==> src/rtl/selector81_arbiter.sv <==
// selector81_arbiter: round-robin arbiter owning a shared 8:1 data selector with a bounded hold time
module selector81_arbiter #(
    parameter int HOLD_MAX = 15
) (
    input  logic       iClk,
    input  logic       iRst,
    input  logic [7:0] iReq,
    input  logic       iDone,
    input  logic [7:0] iC,
    output logic       oS2,
    output logic       oS1,
    output logic       oS0,
    output logic [7:0] oGnt,
    output logic       oValid,
    output logic       oZ,
    output logic       oTimeout
);
    typedef enum logic [1:0] {IDLE, GRANT, RELEASE} state_t;

    localparam logic [3:0] LAST = 4'(HOLD_MAX - 1);

    state_t     state_q, state_d;
    logic [2:0] sel_q, sel_d;
    logic [2:0] ptr_q, ptr_d;
    logic [3:0] cnt_q, cnt_d;
    logic       tmo_q, tmo_d;
    logic [2:0] pick;
    logic       hit;
    logic [2:0] code;

    // first requester at or after the pointer, wrapping mod 8
    always_comb begin
        pick = ptr_q;
        hit  = 1'b0;
        for (int i = 0; i < 8; i++) begin
            if (!hit && iReq[ptr_q + 3'(i)]) begin
                pick = ptr_q + 3'(i);
                hit  = 1'b1;
            end
        end
    end

    // next state: owner release has priority over a dropped request, which beats the hold limit
    always_comb begin
        state_d = state_q;
        sel_d   = sel_q;
        ptr_d   = ptr_q;
        cnt_d   = cnt_q;
        tmo_d   = 1'b0;
        case (state_q)
            IDLE: begin
                if (hit) begin
                    state_d = GRANT;
                    sel_d   = pick;
                    cnt_d   = 4'd0;
                end
            end
            GRANT: begin
                if (iDone || !iReq[sel_q]) begin
                    state_d = RELEASE;
                    ptr_d   = sel_q + 3'd1;
                end else if (cnt_q == LAST) begin
                    state_d = RELEASE;
                    ptr_d   = sel_q + 3'd1;
                    tmo_d   = 1'b1;
                end else begin
                    cnt_d = cnt_q + 4'd1;
                end
            end
            RELEASE: state_d = IDLE;
            default: state_d = IDLE;
        endcase
    end

    // state registers, cleared asynchronously
    always_ff @(posedge iClk or posedge iRst) begin
        if (iRst) begin
            state_q <= IDLE;
            sel_q   <= 3'd0;
            ptr_q   <= 3'd0;
            cnt_q   <= 4'd0;
            tmo_q   <= 1'b0;
        end else begin
            state_q <= state_d;
            sel_q   <= sel_d;
            ptr_q   <= ptr_d;
            cnt_q   <= cnt_d;
            tmo_q   <= tmo_d;
        end
    end

    // grant outputs decode registers only; oZ is the one path from iC
    always_comb begin
        oValid   = (state_q == GRANT);
        code     = oValid ? sel_q : 3'd0;
        oGnt     = oValid ? (8'd1 << sel_q) : 8'd0;
        oZ       = oValid ? iC[sel_q] : 1'b0;
        oTimeout = tmo_q;
        {oS2, oS1, oS0} = code;
    end
endmodule

==> config.mk <==
export PLATFORM = asap7
export DESIGN_NAME = selector81_arbiter
export DESIGN_NICKNAME = d
export VERILOG_FILES = /design/src/rtl/selector81_arbiter.sv
export SDC_FILE = /design/constraint.sdc
export NUM_CORES = 1
export LEC_CHECK = 0
export ABC_AREA = 1
export BUFFER_PORTS_ARGS = -buffer_cell BUFx2_ASAP7_75t_R
export CAP_MARGIN = 20
export CORE_UTILIZATION = 45
export CORNER = BC
export CTS_BUF_LIST = BUFx4_ASAP7_75t_R BUFx8_ASAP7_75t_R BUFx16f_ASAP7_75t_R
export CTS_CLUSTER_DIAMETER = 5
export DETAILED_ROUTE_END_ITERATION = 10
export GPL_TIMING_DRIVEN = 0
export HOLD_SLACK_MARGIN = 10.0
export PLACE_DENSITY = 0.77
export SYNTH_ARGS = -nofsm -noshare
export SYNTH_HDL_FRONTEND = slang
export SYNTH_SLANG_ARGS = --single-unit
export TNS_END_PERCENT = 1
==> constraint.sdc <==
# times in ps, capacitances in fF
create_clock -name iClk -period 390 [get_ports iClk]
set_clock_uncertainty 5 [all_clocks]
set_input_delay 19.5 -clock iClk [delete_from_list [all_inputs] [get_ports iClk]]
set_output_delay 19.5 -clock iClk [all_outputs]
set_load 5 [all_outputs]
==> asap7_excerpts/config.mk <==
# From asap7/config.mk (excerpt)
# The design's config.mk overrides what is set with ?=.
export DONT_USE_CELLS          = *x1p*_ASAP7* *xp*_ASAP7*
export DONT_USE_CELLS          += SDF* ICG*
export IO_PLACER_H             ?= M4
export IO_PLACER_V             ?= M5
export PLACE_DENSITY ?= 0.60
export MIN_ROUTING_LAYER       ?= M2
export MIN_CLK_ROUTING_LAYER   ?= M4
export MAX_ROUTING_LAYER       ?= M7
==> asap7_excerpts/tech.lef <==
# From asap7/lef/asap7_tech_1x_201209.lef (excerpt)
LAYER M2
  TYPE ROUTING ;
  DIRECTION HORIZONTAL ;
  WIDTH 0.018 ;
  PITCH 0.045 0.036 ;
END M2
LAYER M3
  TYPE ROUTING ;
  DIRECTION VERTICAL ;
  PITCH 0.036 ;
  WIDTH 0.018 ;
END M3
LAYER M4
  TYPE ROUTING ;
  DIRECTION HORIZONTAL ;
  PITCH 0.048 ;
  WIDTH 0.024 ;
END M4
LAYER M5
  TYPE ROUTING ;
  DIRECTION VERTICAL ;
  PITCH 0.048 ;
  WIDTH 0.024 ;
END M5
LAYER M6
  TYPE ROUTING ;
  DIRECTION HORIZONTAL ;
  PITCH 0.064 ;
  WIDTH 0.032 ;
END M6
LAYER M7
  TYPE ROUTING ;
  DIRECTION VERTICAL ;
  PITCH 0.064 ;
  WIDTH 0.032 ;
  TYPE ROUTING ;
  DIRECTION VERTICAL ;
END M7
# From asap7/lef/asap7sc7p5t_28_R_1x_220121a.lef (excerpt)
SITE asap7sc7p5t
  CLASS CORE ;
  SIZE 0.054 BY 0.270 ;
END asap7sc7p5t
==> asap7_excerpts/setRC.tcl <==
# From asap7/setRC.tcl (excerpt)
# kohm/um and fF/um, for estimates until the routed wires are extracted.
set_layer_rc -layer M2 -resistance 4.62311E-02 -capacitance 1.84542E-01
set_layer_rc -layer M3 -resistance 3.63251E-02 -capacitance 1.53955E-01
set_layer_rc -layer M4 -resistance 2.03083E-02 -capacitance 1.89434E-01
set_layer_rc -layer M5 -resistance 1.93005E-02 -capacitance 1.71593E-01
set_layer_rc -layer M6 -resistance 1.18619E-02 -capacitance 1.76146E-01
set_layer_rc -layer M7 -resistance 1.25311E-02 -capacitance 1.47030E-01
set_wire_rc -signal -resistance 3.23151E-02 -capacitance 1.73323E-01
set_wire_rc -clock -resistance 5.13971E-02 -capacitance 1.44549E-01
==> asap7_excerpts/cells.lib <==
/* An excerpt, not the whole library; the values are those that the flow read. Cells: for some kinds
   of gate, the type with the most instances after synthesis (run 1). It also covers part of the
   worst setup path after layout (run 1). Delay tables are given for some arcs of that path, cut to
   the rows and columns near its slews and loads. Units and nominal conditions, the same in each
   file, are given once. Everything else is left out. */
/* asap7/lib/NLDM/asap7sc7p5t_AO_RVT_FF_nldm_211120.lib.gz */
library (asap7sc7p5t_AO_RVT_FF_nldm_211120) {
  delay_model : table_lookup;
  capacitive_load_unit (1,ff);
  leakage_power_unit : "1pW";
  time_unit : "1ps";
  voltage_unit : "1V";
  input_threshold_pct_fall : 50;
  input_threshold_pct_rise : 50;
  nom_temperature : 0;
  nom_voltage : 0.77;
  output_threshold_pct_fall : 50;
  output_threshold_pct_rise : 50;
  slew_lower_threshold_pct_fall : 10;
  slew_lower_threshold_pct_rise : 10;
  slew_upper_threshold_pct_fall : 90;
  slew_upper_threshold_pct_rise : 90;
  operating_conditions (PVT_0P77V_0C) {
    process : 1;
    temperature : 0;
    voltage : 0.77;
  }
  lu_table_template (delay_template_7x7_x1) {
    variable_1 : input_net_transition;
    variable_2 : total_output_net_capacitance;
  }
  cell (AOI21x1_ASAP7_75t_R) {
    area : 0.11664;
    leakage_power () {
      value : 80.7926;
    }
    pin (Y) {
      direction : output;
      function : "(!A1 * !B) + (!A2 * !B)";
      max_capacitance : 23.04;
      timing () {
        related_pin : "A1";
        timing_sense : negative_unate;
        timing_type : combinational;
        cell_fall (delay_template_7x7_x1) {
          index_1 ("5, 10, 20");
          index_2 ("1.44, 2.88, 5.76, 11.52");
          values ( \
            "7.81533, 10.717, 16.4825, 28.006", \
            "9.24866, 12.1756, 17.986, 29.4438", \
            "11.6772, 15.1407, 21.0177, 32.4802" \
          );
        }
      }
    }
    pin (A1) {
      direction : input;
      capacitance : 1.23979;
    }
    pin (A2) {
      direction : input;
      capacitance : 1.08977;
    }
    pin (B) {
      direction : input;
      capacitance : 1.24162;
    }
  }
}
/* asap7/lib/NLDM/asap7sc7p5t_INVBUF_RVT_FF_nldm_220122.lib.gz */
library (asap7sc7p5t_INVBUF_RVT_FF_nldm_211120) {
  lu_table_template (delay_template_7x7_x1) {
    variable_1 : input_net_transition;
    variable_2 : total_output_net_capacitance;
  }
  cell (BUFx6f_ASAP7_75t_R) {
    area : 0.1458;
    pin (Y) {
      direction : output;
      function : "A";
      max_capacitance : 184.32;
      timing () {
        related_pin : "A";
        timing_sense : positive_unate;
        timing_type : combinational;
        cell_rise (delay_template_7x7_x1) {
          index_1 ("10, 20");
          index_2 ("5.76, 11.52");
          values ( \
            "14.4453, 17.3573", \
            "17.0001, 19.9247" \
          );
        }
      }
    }
    pin (A) {
      direction : input;
      capacitance : 1.33316;
    }
  }
  cell (INVx1_ASAP7_75t_R) {
    area : 0.04374;
    leakage_power () {
      value : 32.6162;
    }
    pin (Y) {
      direction : output;
      function : "!A";
      max_capacitance : 46.08;
    }
    pin (A) {
      direction : input;
      capacitance : 0.683716;
    }
  }
}
/* asap7/lib/NLDM/asap7sc7p5t_OA_RVT_FF_nldm_211120.lib.gz */
library (asap7sc7p5t_OA_RVT_FF_nldm_211120) {
  cell (OAI21x1_ASAP7_75t_R) {
    area : 0.11664;
    leakage_power () {
      value : 91.5746;
    }
    pin (Y) {
      direction : output;
      function : "(!A1 * !A2) + (!B)";
      max_capacitance : 46.08;
    }
    pin (A1) {
      direction : input;
      capacitance : 1.23921;
    }
    pin (A2) {
      direction : input;
      capacitance : 1.07892;
    }
    pin (B) {
      direction : input;
      capacitance : 1.37889;
    }
  }
}
/* asap7/lib/NLDM/asap7sc7p5t_SIMPLE_RVT_FF_nldm_211120.lib.gz */
library (asap7sc7p5t_SIMPLE_RVT_FF_nldm_250407) {
  lu_table_template (delay_template_7x7) {
    variable_1 : input_net_transition;
    variable_2 : total_output_net_capacitance;
  }
  cell (NAND2x1_ASAP7_75t_R) {
    area : 0.08748;
    cell_leakage_power : 73.0228;
    leakage_power () {
      value : 73.0228;
    }
    pin (Y) {
      direction : output;
      function : "(!A) + (!B)";
      max_capacitance : 46.08;
    }
    pin (A) {
      direction : input;
      capacitance : 1.07898;
    }
    pin (B) {
      direction : input;
      capacitance : 1.08055;
    }
  }
  cell (NAND2x2_ASAP7_75t_R) {
    area : 0.1458;
    pin (Y) {
      direction : output;
      function : "(!A) + (!B)";
      max_capacitance : 92.16;
      timing () {
        related_pin : "B";
        timing_sense : negative_unate;
        timing_type : combinational;
        cell_fall (delay_template_7x7) {
          index_1 ("20, 40");
          index_2 ("1.44, 2.88");
          values ( \
            "7.66387, 10.1078", \
            "9.16517, 12.4305" \
          );
        }
      }
    }
    pin (A) {
      direction : input;
      capacitance : 2.09909;
    }
    pin (B) {
      direction : input;
      capacitance : 2.22176;
    }
  }
  cell (NOR2x1_ASAP7_75t_R) {
    area : 0.08748;
    cell_leakage_power : 45.8729;
    leakage_power () {
      value : 45.8729;
    }
    pin (Y) {
      direction : output;
      function : "(!A * !B)";
      max_capacitance : 46.08;
    }
    pin (A) {
      direction : input;
      capacitance : 1.08944;
    }
    pin (B) {
      direction : input;
      capacitance : 1.10419;
    }
  }
  cell (OR2x2_ASAP7_75t_R) {
    area : 0.08748;
    pin (Y) {
      direction : output;
      function : "(A) + (B)";
      max_capacitance : 92.16;
      timing () {
        related_pin : "B";
        timing_sense : positive_unate;
        timing_type : combinational;
        cell_fall (delay_template_7x7) {
          index_1 ("40, 80");
          index_2 ("1.44, 2.88");
          values ( \
            "25.3558, 27.8826", \
            "31.7211, 34.3749" \
          );
        }
      }
    }
    pin (A) {
      direction : input;
      capacitance : 0.574119;
    }
    pin (B) {
      direction : input;
      capacitance : 0.572042;
    }
  }
}
/* asap7/lib/NLDM/asap7sc7p5t_SEQ_RVT_FF_nldm_220123.lib */
library (asap7sc7p5t_SEQ_RVT_FF_nldm_220123) {
  lu_table_template (delay_template_7x7) {
    variable_1 : input_net_transition;
    variable_2 : total_output_net_capacitance;
  }
  cell (DFFASRHQNx1_ASAP7_75t_R) {
    area : 0.37908;
    pin (QN) {
      direction : output;
      function : "IQN";
      max_capacitance : 46.08;
      timing () {
        related_pin : "CLK";
        timing_sense : non_unate;
        timing_type : rising_edge;
        cell_rise (delay_template_7x7) {
          index_1 ("10, 20");
          index_2 ("1.44, 2.88");
          values ( \
            "42.001, 47.8334", \
            "44.7092, 50.5411" \
          );
        }
      }
    }
    pin (CLK) {
      direction : input;
      capacitance : 0.503152;
    }
    pin (D) {
      direction : input;
      capacitance : 0.623429;
    }
    pin (RESETN) {
      direction : input;
      capacitance : 0.802909;
    }
    pin (SETN) {
      direction : input;
      capacitance : 1.16446;
    }
    ff (IQN,IQNN) {
      clear : "!SETN";
      clocked_on : "CLK";
      next_state : "!D";
      preset : "!RESETN";
    }
  }
}
### The excerpt's cells in the synthesized netlist (run 1)

Instances and area:

| library cell | number | area (um^2) |
|---|---|---|
| NAND2x1 | 38 | 3.324 |
| NOR2x1 | 38 | 3.324 |
| OAI21x1 | 34 | 3.966 |
| AOI21x1 | 30 | 3.499 |
| INVx1 | 27 | 1.181 |
| DFFASRHQNx1 | 13 | 4.928 |
| OR2x2 | 5 | 0.437 |
| NAND2x2 | 4 | 0.583 |
| BUFx6f | 2 | 0.292 |
| other types (22) | 80 | 9.127 |
| total | 271 | 30.662 |

### Cell delays on the worst setup path of the routed design (run 1)

With extracted wires. A load is pins plus wire; the timer also models wire resistance, so a delay can differ from the table's value at that load.

| start of the path | value |
|---|---|
| path type | register to register |
| clock arrival at the launching flip-flop | 36.7 ps |

Arc by arc:

| library cell | pins | transitions | input wire delay (ps) | input slew (ps) | output load (fF) | arc delay (ps) |
|---|---|---|---|---|---|---|
| DFFASRHQNx1 | CLK -> QN | rise -> rise | 0.0 | 13.3 | 1.48 | 43.0 |
| BUFx6f | A -> Y | rise -> rise | 0.1 | 18.6 | 10.26 | 18.2 |
| XNOR2x2 | A -> Y | rise -> fall | 1.5 | 15.6 | 14.65 | 44.1 |
| NAND2x2 | A -> Y | fall -> rise | 1.6 | 43.7 | 2.04 | 18.3 |
| AOI21x1 | A1 -> Y | rise -> fall | 0.1 | 19.0 | 3.62 | 16.3 |
| NOR2x2 | B -> Y | fall -> rise | 0.2 | 22.6 | 6.01 | 17.3 |
| NAND3x2 | A -> Y | rise -> fall | 0.6 | 24.2 | 6.08 | 15.0 |
| NOR2x2 | B -> Y | fall -> rise | 0.6 | 22.8 | 6.40 | 17.8 |
| NAND2x2 | B -> Y | rise -> fall | 0.6 | 25.5 | 2.28 | 9.6 |
| NOR2x2 | B -> Y | fall -> rise | 0.2 | 12.4 | 3.42 | 10.8 |
| AOI21x1 | A2 -> Y | rise -> fall | 0.3 | 15.3 | 9.06 | 24.3 |
| OR2x2 | B -> Y | fall -> fall | 1.1 | 48.2 | 1.35 | 26.5 |
| BUFx6f | A -> Y | fall -> fall | 0.0 | 8.9 | 5.89 | 14.5 |
| OAI21x1 | A2 -> Y | fall -> rise | 0.3 | 8.7 | 0.86 | 8.8 |

| end of the path | value |
|---|---|
| arrival | 328.6 ps |
| required time | 408.4 ps |
| slack | 79.7 ps |

==> metrics, run 1 <==
depth of the most critical reg-to-reg path=13; Clk pin slew, worst setup/hold paths=13 ps; Synthesis Warnings=1; fillcell total=376; routability cong.=0.561; Final Max Slew Viols=0; Hold Crit Class=in -> reg; CTS buffer count=3; chip width=10.3 microns; commonest cells in the netlist=38 x NAND2x1, 38 x NOR2x1, 34 x OAI21x1, 30 x AOI21x1, 27 x INVx1; global-route wire length before repair=1020 microns; area of the multi-input gates=23.3 sq um; top_reg_cell synth=DFFASRHQNx1; Syn-to-layout area delta=17.1%; CP Data Arrival Time=329 ps; f_max=3.22 GHz; Core Area=66.5 sq um; drt via density=6.22; worst-skew pair later-pin latency=37 ps; Synth cell types=31; area leader, netlist=DFFASRHQNx1; vias in the first global route=2385; die area=105 sq um; post-synth top area share=0.161; Final WS setup=79.7 ps; slew of the pin with the lowest slew margin=81.8 ps; # diodes=0; crit path max fanout=10; min Tclk post-route=310 ps; min-delay src=iDone; Final Cell Area=35.9 sq um; R2R Setup Slk=80 ps; Post-Synthesis Cell Area=30.7 sq um; Boundary Pins=33; fraction of layout cells with a size suffix above 1=0.283; Resized cells post-CTS=0; postcts setup bufs=0; CTS tree=built; max incr delay on CP=44 ps; Avg Inst Size Synth=0.113 sq um; Via Count=2377; drc violations=0; row count=30; Slowest cell on crit path=XNOR2x2; setup_tns=0 ps; register bit total from synthesis=13; CP endpoint kind=flip-flop; Syn Inst Count=271; RR Endpoint=cnt_q[1]; CP startpoint kind=flip-flop; Clock Tree Buf Depth=2; largest net degree at the start of global routing=14; DRT iter0 DRCs=43; Setup WS pre-CTS=82.2 ps; status=complete, no violations; buffers plus inverters on the worst setup path=2; Crit path max-delay family=simple AND/OR/NAND/NOR gates; Final Hold Viols=0; H-tree levels=1; ANT nets after route=0; Hold EP=oTimeout; ranking of synthesized cells by area=DFFASRHQNx1 16%, OAI21x1 13%, AOI21x1 11%; CP required=408 ps; Post-DP HPWL=523 microns; RSZ-0062 raised after global routing=false; overall fraction of global-route tracks in use=0.0762; Final nets=342; Buffers on Ports=32; placed cell area=35.3 sq um; Max Cap Viol=0; DR WL/cell=1.59 microns; Crit Path Class=reg -> reg; final WL=608 microns; sinks on the clock net=13; Die Y=10.3 microns; Remaining Overflow, GRT=0; drt pass-1 iters=2; Max-slew headroom=0.744; sequential cell area=4.93 sq um; register area share after synthesis=0.161; Initial Util=0.461; worst path cell trace=BUFx6f, XNOR2x2, NAND2x2, AOI21x1, NOR2x2, NAND3x2, NOR2x2, NAND2x2, NOR2x2, AOI21x1, OR2x2, BUFx6f, OAI21x1; Min-Delay Path Depth=5; setup violators final=0; worst reg2reg startpoint=ptr_q[0]; ys async rst share=1.00; Final Cycle Share=0.796; Root Driver=BUFx4; start point of the critical path=ptr_q[0]; most frequent CP cell=NOR2x2
-- metrics by stage --
step / utilization / hold slack (ps) / instances
5_1_grt: 0.540 / 14.7 / 382
4_1_cts: 0.540 / 13.2 / 382
6_report: 0.540 / 12.9 / 382
2_1_floorplan: - / 17.1 / 283
3_3_place_gp: 0.530 / 32.4 / 375
3_5_place_dp: 0.530 / 33.7 / 375
-- flip-flops by register name (all words and copies together), names as in the netlist --
| name | count |
|---|---|
| oTimeout | 1 |
| sel_q | 3 |
| ptr_q | 3 |
| state_q | 2 |
| cnt_q | 4 |
-- worst register-to-register path: cells and delay by family, from the launching register on --
kind                   cells  stage delay [ps]
flip-flops                 1               43
buffers and inverters      2               33
XOR/XNOR                   1               46
AO/OA/AOI/OAI              3               50
AND/OR/NAND/NOR            7              120
-- routing by layer --
metal  vias up  routed length, microns  GRT usage
M7           -                       0          0
M6           0                       0          0
M5           0                      20     0.0133
M4          25                      49     0.0155
M3         108                     319      0.166
M2        1264                     219      0.171
M1         980                       -          -
-- worst max-delay path by stage --
stage / endpoint / slack (ps) / depth (start not counted)
after floorplan: cnt_q[1] / 99 / 13
after global placement: state_q[0] / 84 / 12
after detailed placement: cnt_q[1] / 82 / 13
after CTS: cnt_q[1] / 81 / 13
after global routing: cnt_q[1] / 71 / 13
final: cnt_q[1] / 80 / 13
-- cells in the final DEF, fill, tap and decap left out --
cell type / n
BUFx4: 4
XNOR2x2: 2
BUFx2: 37
INVx1: 27
NAND2x2: 4
OR2x2: 5
INVx3: 1
AO221x1: 2
NOR3x1: 3
BUFx3: 2
OA21x2: 5
BUFx6f: 2
BUFx4f: 3
OR3x1: 1
TIEHIx1: 13
NAND2x1: 38
AO21x1: 6
NOR2x2: 4
DFFASRHQNx1: 13
NAND3x1: 6
AO22x1: 6
AOI21x1: 30
AND3x1: 11
AND4x1: 1
NOR2x1: 38
OR4x1: 1
OAI22x1: 1
AND2x2: 12
OAI21x1: 34
NAND3x2: 1
XOR2x2: 6
INVx2: 3
-- what timing repair did --
item / CTS / global route
hold buffers: 3 / 0
endpoints found under the setup margin: 0 / 0
endpoints found under the hold margin: 14 / 0
-- final cells by class --
| cell class | instances | share of cell area |
|---|---|---|
| multi-input cells | 217 | 0.649 |
| flip-flops and latches | 13 | 0.137 |
| repair buffers | 35 | 0.0711 |
| well taps | 60 | 0.0487 |
| inverters | 31 | 0.0398 |
| plain buffers | 9 | 0.0268 |
| tie cells | 13 | 0.0158 |
| clock buffers | 4 | 0.0114 |
-- cell families (layout without fill, tap and decap cells) --
| family | after synthesis | in the layout | synth area share |
|---|---|---|---|
| flops | 13 | 13 | 0.161 |
| other cells | 1 | 13 | 0.00143 |
| xor+xnor | 8 | 8 | 0.0418 |
| simple gates | 125 | 125 | 0.401 |
| compound gates | 84 | 84 | 0.317 |
| buf+inv | 40 | 79 | 0.0780 |
Power of run 1 is left out: the tool's default activity adds up to more than one toggle a clock period on the data nets, which glitch-free logic cannot reach.
==> run 2, diff against run 1 <==
Clock period 390 ps to 300 ps, I/O delays scaled along.
==> run 2 against run 1 <==
Effect of this change: global-route usage increased by 0.11 points; cell area rose by 3.4%; worst hold slack lost 0.36 ps; register-to-register slack got worse by 69 ps; sequential cell count stayed put; largest cell class unchanged; die area did not move; first-iteration DRC count decreased by 14%; final cell count is 3.7% higher; core utilization is 1.8 points higher; routed wire length grew 2.8%.
==> metrics, run 2 (same netlist as run 1, synthesis figures left out) <==
status=complete, no violations; Die Y=10.3 microns; Max Cap Viol=0; start point of the critical path=ptr_q[0]; routed wl M3=332 microns; f_max=3.46 GHz; Via Count=2443; crit path max fanout=8; row count=30; CP endpoint kind=flip-flop; CP Data Arrival Time=307 ps; drt via density=6.17; Max-slew headroom=0.749; setup violators final=0; DRT iter0 DRCs=37; Root Driver=BUFx4; Clock Tree Buf Depth=2; Finished Core Util=0.558; routability cong.=0.561; vias in the first global route=2438; WL M4=48 microns; Clk pin slew, worst setup/hold paths=13 ps; setup_tns=0 ps; Remaining Overflow, GRT=0; wire length on M2=223 microns; overall fraction of global-route tracks in use=0.0773; drt pass-1 iters=2; DR WL/cell=1.58 microns; Crit Path Class=reg -> reg; worst-skew pair later-pin latency=37 ps; Final Cycle Share=0.963; Final Max Slew Viols=0; most frequent cells in the layout=38 x NAND2x1, 38 x NOR2x1, 38 x BUFx2; largest net degree at the start of global routing=14; drc violations=0; worst reg2reg startpoint=ptr_q[0]; Buffers on Ports=32; Final Hold Viols=0; ANT nets after route=0; CTS tree=built; final WL=625 microns; # diodes=0; Hold Crit Class=in -> async; sinks on the clock net=13; RSZ-0062 raised after global routing=false; min Tclk post-route=289 ps; CTS buffer count=3; global-route wire length before repair=1030 microns; die area=105 sq um; Largest Register=cnt_q; slew of the pin with the lowest slew margin=80.2 ps; Boundary Pins=33; H-tree levels=1; fraction of layout cells with a size suffix above 1=0.315; biggest regs=cnt_q x4, ptr_q x3, sel_q x3; Post-DP HPWL=523 microns; Initial Util=0.461; Largest register FFs=4; Core Area=66.5 sq um; Syn-to-layout area delta=21.1%; fillcell total=377; CP required=318 ps; CP startpoint kind=flip-flop; chip width=10.3 microns; Final nets=356
run 2: changes by cell type in the layout (fill, tap and decap cells not counted), sizes merged:
cell	previous run	this run
BUF	48	62
run 2: worst max-delay path, stage by stage, from the launching register on:
cell and delay, ps:
DFFASRHQNx1 43, BUFx6f 19, INVx3 13, NOR2x1 15, NOR2x1 18, NAND2x2 9
AOI21x1 16, NOR2x2 16, NAND3x2 21, NOR2x2 16, NAND2x2 12, NOR2x2 11
AOI21x1 19, BUFx3 18, NOR2x1 8, AOI21x1 11
run 2: final timing paths:
check | end | slack, ps | cells after the start
worst max register to register | sel_q[2] | 11 | 15
min in group iClk | oTimeout | 18 | 4
max in group asynchronous | cnt_q[2] | 262 | 4
worst max-delay path | sel_q[2] | 11 | 15
worst min-delay path | ptr_q[1] | 13 | 4
worst min register to register | cnt_q[3] | 39 | 1
run 2: final cells by class:
type | count | area (sq um) | area share
repair buffers | 49 | 3.76 | 0.101
plain buffers | 9 | 0.962 | 0.0259
tie cells | 13 | 0.569 | 0.0153
multi-input cells | 217 | 23.3 | 0.628
well taps | 60 | 1.75 | 0.0471
inverters | 31 | 1.44 | 0.0389
clock buffers | 4 | 0.408 | 0.0110
flip-flops and latches | 13 | 4.93 | 0.133
run 2: what timing repair did:
item	in CTS	in global routing
gates cloned	0	0
pin swaps	2	5
hold buffers	4	0
hold endpoints to repair	14	0
endpoints found under the setup margin	5	7
resized for setup	0	1
setup buffers	5	8
run 2: metrics by stage:
stage | std cells | hold WS (ps) | setup WS (ps) | cell area, sq um
6_report | 396 | 12.5 | 11.2 | 37.1
5_1_grt | 396 | 14.8 | 0.791 | 37.1
4_1_cts | 388 | 13.9 | 5.44 | 36.4
3_5_place_dp | 375 | 29.2 | -7.75 | 35.3
3_3_place_gp | 375 | 27.9 | -5.55 | 35.3
2_1_floorplan | 283 | 12.6 | 8.95 | 31.2
run 2: metal layers:
layer	share of wire	global-route usage	vias to the layer above
M7	0	0	-
M6	0	0	0
M5	0.034	0.0133	0
M4	0.077	0.0155	25
M3	0.53	0.170	103
M2	0.36	0.171	1307
M1	-	-	1008
Power of run 2 is left out for the same reason.
==> run 3, diff against run 2 <==
Clock period 300 ps to 320 ps, I/O delays scaled along.
==> run 3 against run 2 <==
Effect of this change: routed wire length decreased by 2.4%; fmax decreased by 6.8%; die area did not move; highest routed layer unchanged; worst hold slack better by 1.9 ps; core utilization shrank 1.7 points; largest cell class unchanged; critical endpoint is now cnt_q[1]; final cell count is 3.3% lower; non-clock buffer count fell by 13.
==> metrics, run 3 (same netlist as run 1, synthesis figures left out) <==
WL M4=49 microns; DR WL/cell=1.59 microns; Slowest cell on crit path=XNOR2x2; largest net degree at the start of global routing=14; fraction of layout cells with a size suffix above 1=0.285; Boundary Pins=33; drt via density=6.31; drt pass-1 iters=3; ANT nets after route=0; RR Endpoint=cnt_q[1]; CTS tree=built; Resized cells post-CTS=0; Final nets=343; Die Y=10.3 microns; most frequent CP cell=NOR2x2; setup violators final=0; row count=30; min Tclk post-route=310 ps; most frequent cells in the layout=38 x NAND2x1, 38 x NOR2x1, 38 x BUFx2; sinks on the clock net=13; chip width=10.3 microns; CP startpoint kind=flip-flop; global-route wire length before repair=1020 microns; worst path cell trace=BUFx6f, XNOR2x2, NAND2x2, AOI21x1, NOR2x2, NAND3x2, NOR2x2, NAND2x2, NOR2x2, AOI21x1, OR2x2, BUFx6f, OAI21x1; slew of the pin with the lowest slew margin=80.6 ps; Hold Crit Class=in -> async; highest routed layer=M5; Remaining Overflow, GRT=0; crit path max fanout=10; # diodes=0; setup_tns=0 ps; R2R Setup Slk=10 ps; CP required=338 ps; max incr delay on CP=44 ps; CP endpoint kind=flip-flop; Final Hold Viols=0; postcts setup bufs=0; overall fraction of global-route tracks in use=0.0764; Hold-fix buffers, CTS=4; Clock Tree Buf Depth=2; Max-slew headroom=0.748; biggest regs=cnt_q x4, ptr_q x3, sel_q x3; routability cong.=0.561; final WL=610 microns; Syn-to-layout area delta=17.3%; Root Driver=BUFx4; Clk pin slew, worst setup/hold paths=13 ps; depth of the most critical reg-to-reg path=13; Largest Register=cnt_q; vias in the first global route=2397; wire length on M2=220 microns; fillcell total=374; f_max=3.23 GHz; status=complete, no violations; CTS buffer count=3; CP Data Arrival Time=328 ps; DRT iter0 DRCs=54; H-tree levels=1; Initial Util=0.461; routed wl M3=319 microns; worst-skew pair later-pin latency=37 ps; Post-DP HPWL=523 microns; Final Cycle Share=0.968; Buffers on Ports=32; Crit Path Class=reg -> reg; Core Area=66.5 sq um; Max Cap Viol=0; Largest register FFs=4; Via Count=2416; worst reg2reg startpoint=ptr_q[0]; drc violations=0; RSZ-0062 raised after global routing=false; die area=105 sq um; Final Max Slew Viols=0
run 3: changes by cell type in the layout (fill, tap and decap cells not counted):
cell	before	now
BUFx3	15	2
INVx2	4	3
INVx1	26	27
run 3: per-layer routing:
metal | vias up | GRT usage
M6 | 0 | 0
M1 | 982 | -
M3 | 119 | 0.167
M4 | 25 | 0.0155
M2 | 1290 | 0.171
M7 | - | 0
M5 | 0 | 0.0133
run 3: worst max-delay path by stage:
stage / cells after the start / startpoint / slack (ps) / end
after global routing: 13 / ptr_q[0] / 0.9 / cnt_q[1]
after global placement: 12 / ptr_q[2] / 14 / state_q[0]
after CTS: 13 / ptr_q[0] / 11 / cnt_q[1]
after floorplan: 13 / ptr_q[0] / 29 / cnt_q[1]
after detailed placement: 13 / ptr_q[0] / 12 / cnt_q[1]
final: 13 / ptr_q[0] / 10 / cnt_q[1]
run 3: worst max-delay path: cells and delay by family (launching register included):
family | cells | cell delay (ps)
AND/OR/NAND/NOR | 7 | 115
flip-flops | 1 | 43
AO/OA/AOI/OAI | 3 | 49
XOR/XNOR | 1 | 44
buffers and inverters | 2 | 33
run 3: layout make-up:
class	count	area (sq um)	area share
Inverter	31	1.43	0.0397
Sequential cell	13	4.93	0.137
Clock buffer	4	0.408	0.0113
Tap cell	60	1.75	0.0486
Timing Repair Buffer	36	2.62	0.0730
Buffer	9	0.962	0.0268
Tie cell	13	0.569	0.0158
Multi-Input combinational cell	217	23.3	0.648
run 3: per-stage QoR:
step / setup WS, ps / area (sq um) / std cells / utilization / hold slack [ps]
3_3_place_gp: 14.5 / 35.3 / 375 / 0.530 / 28.9
5_1_grt: 0.937 / 36.0 / 383 / 0.541 / 15.8
6_report: 10.1 / 36.0 / 383 / 0.541 / 14.4
4_1_cts: 11.1 / 36.0 / 383 / 0.541 / 14.9
3_5_place_dp: 12.2 / 35.3 / 375 / 0.530 / 30.2
2_1_floorplan: 29.0 / 31.2 / 283 / - / 13.6
Power of run 3 is left out for the same reason.
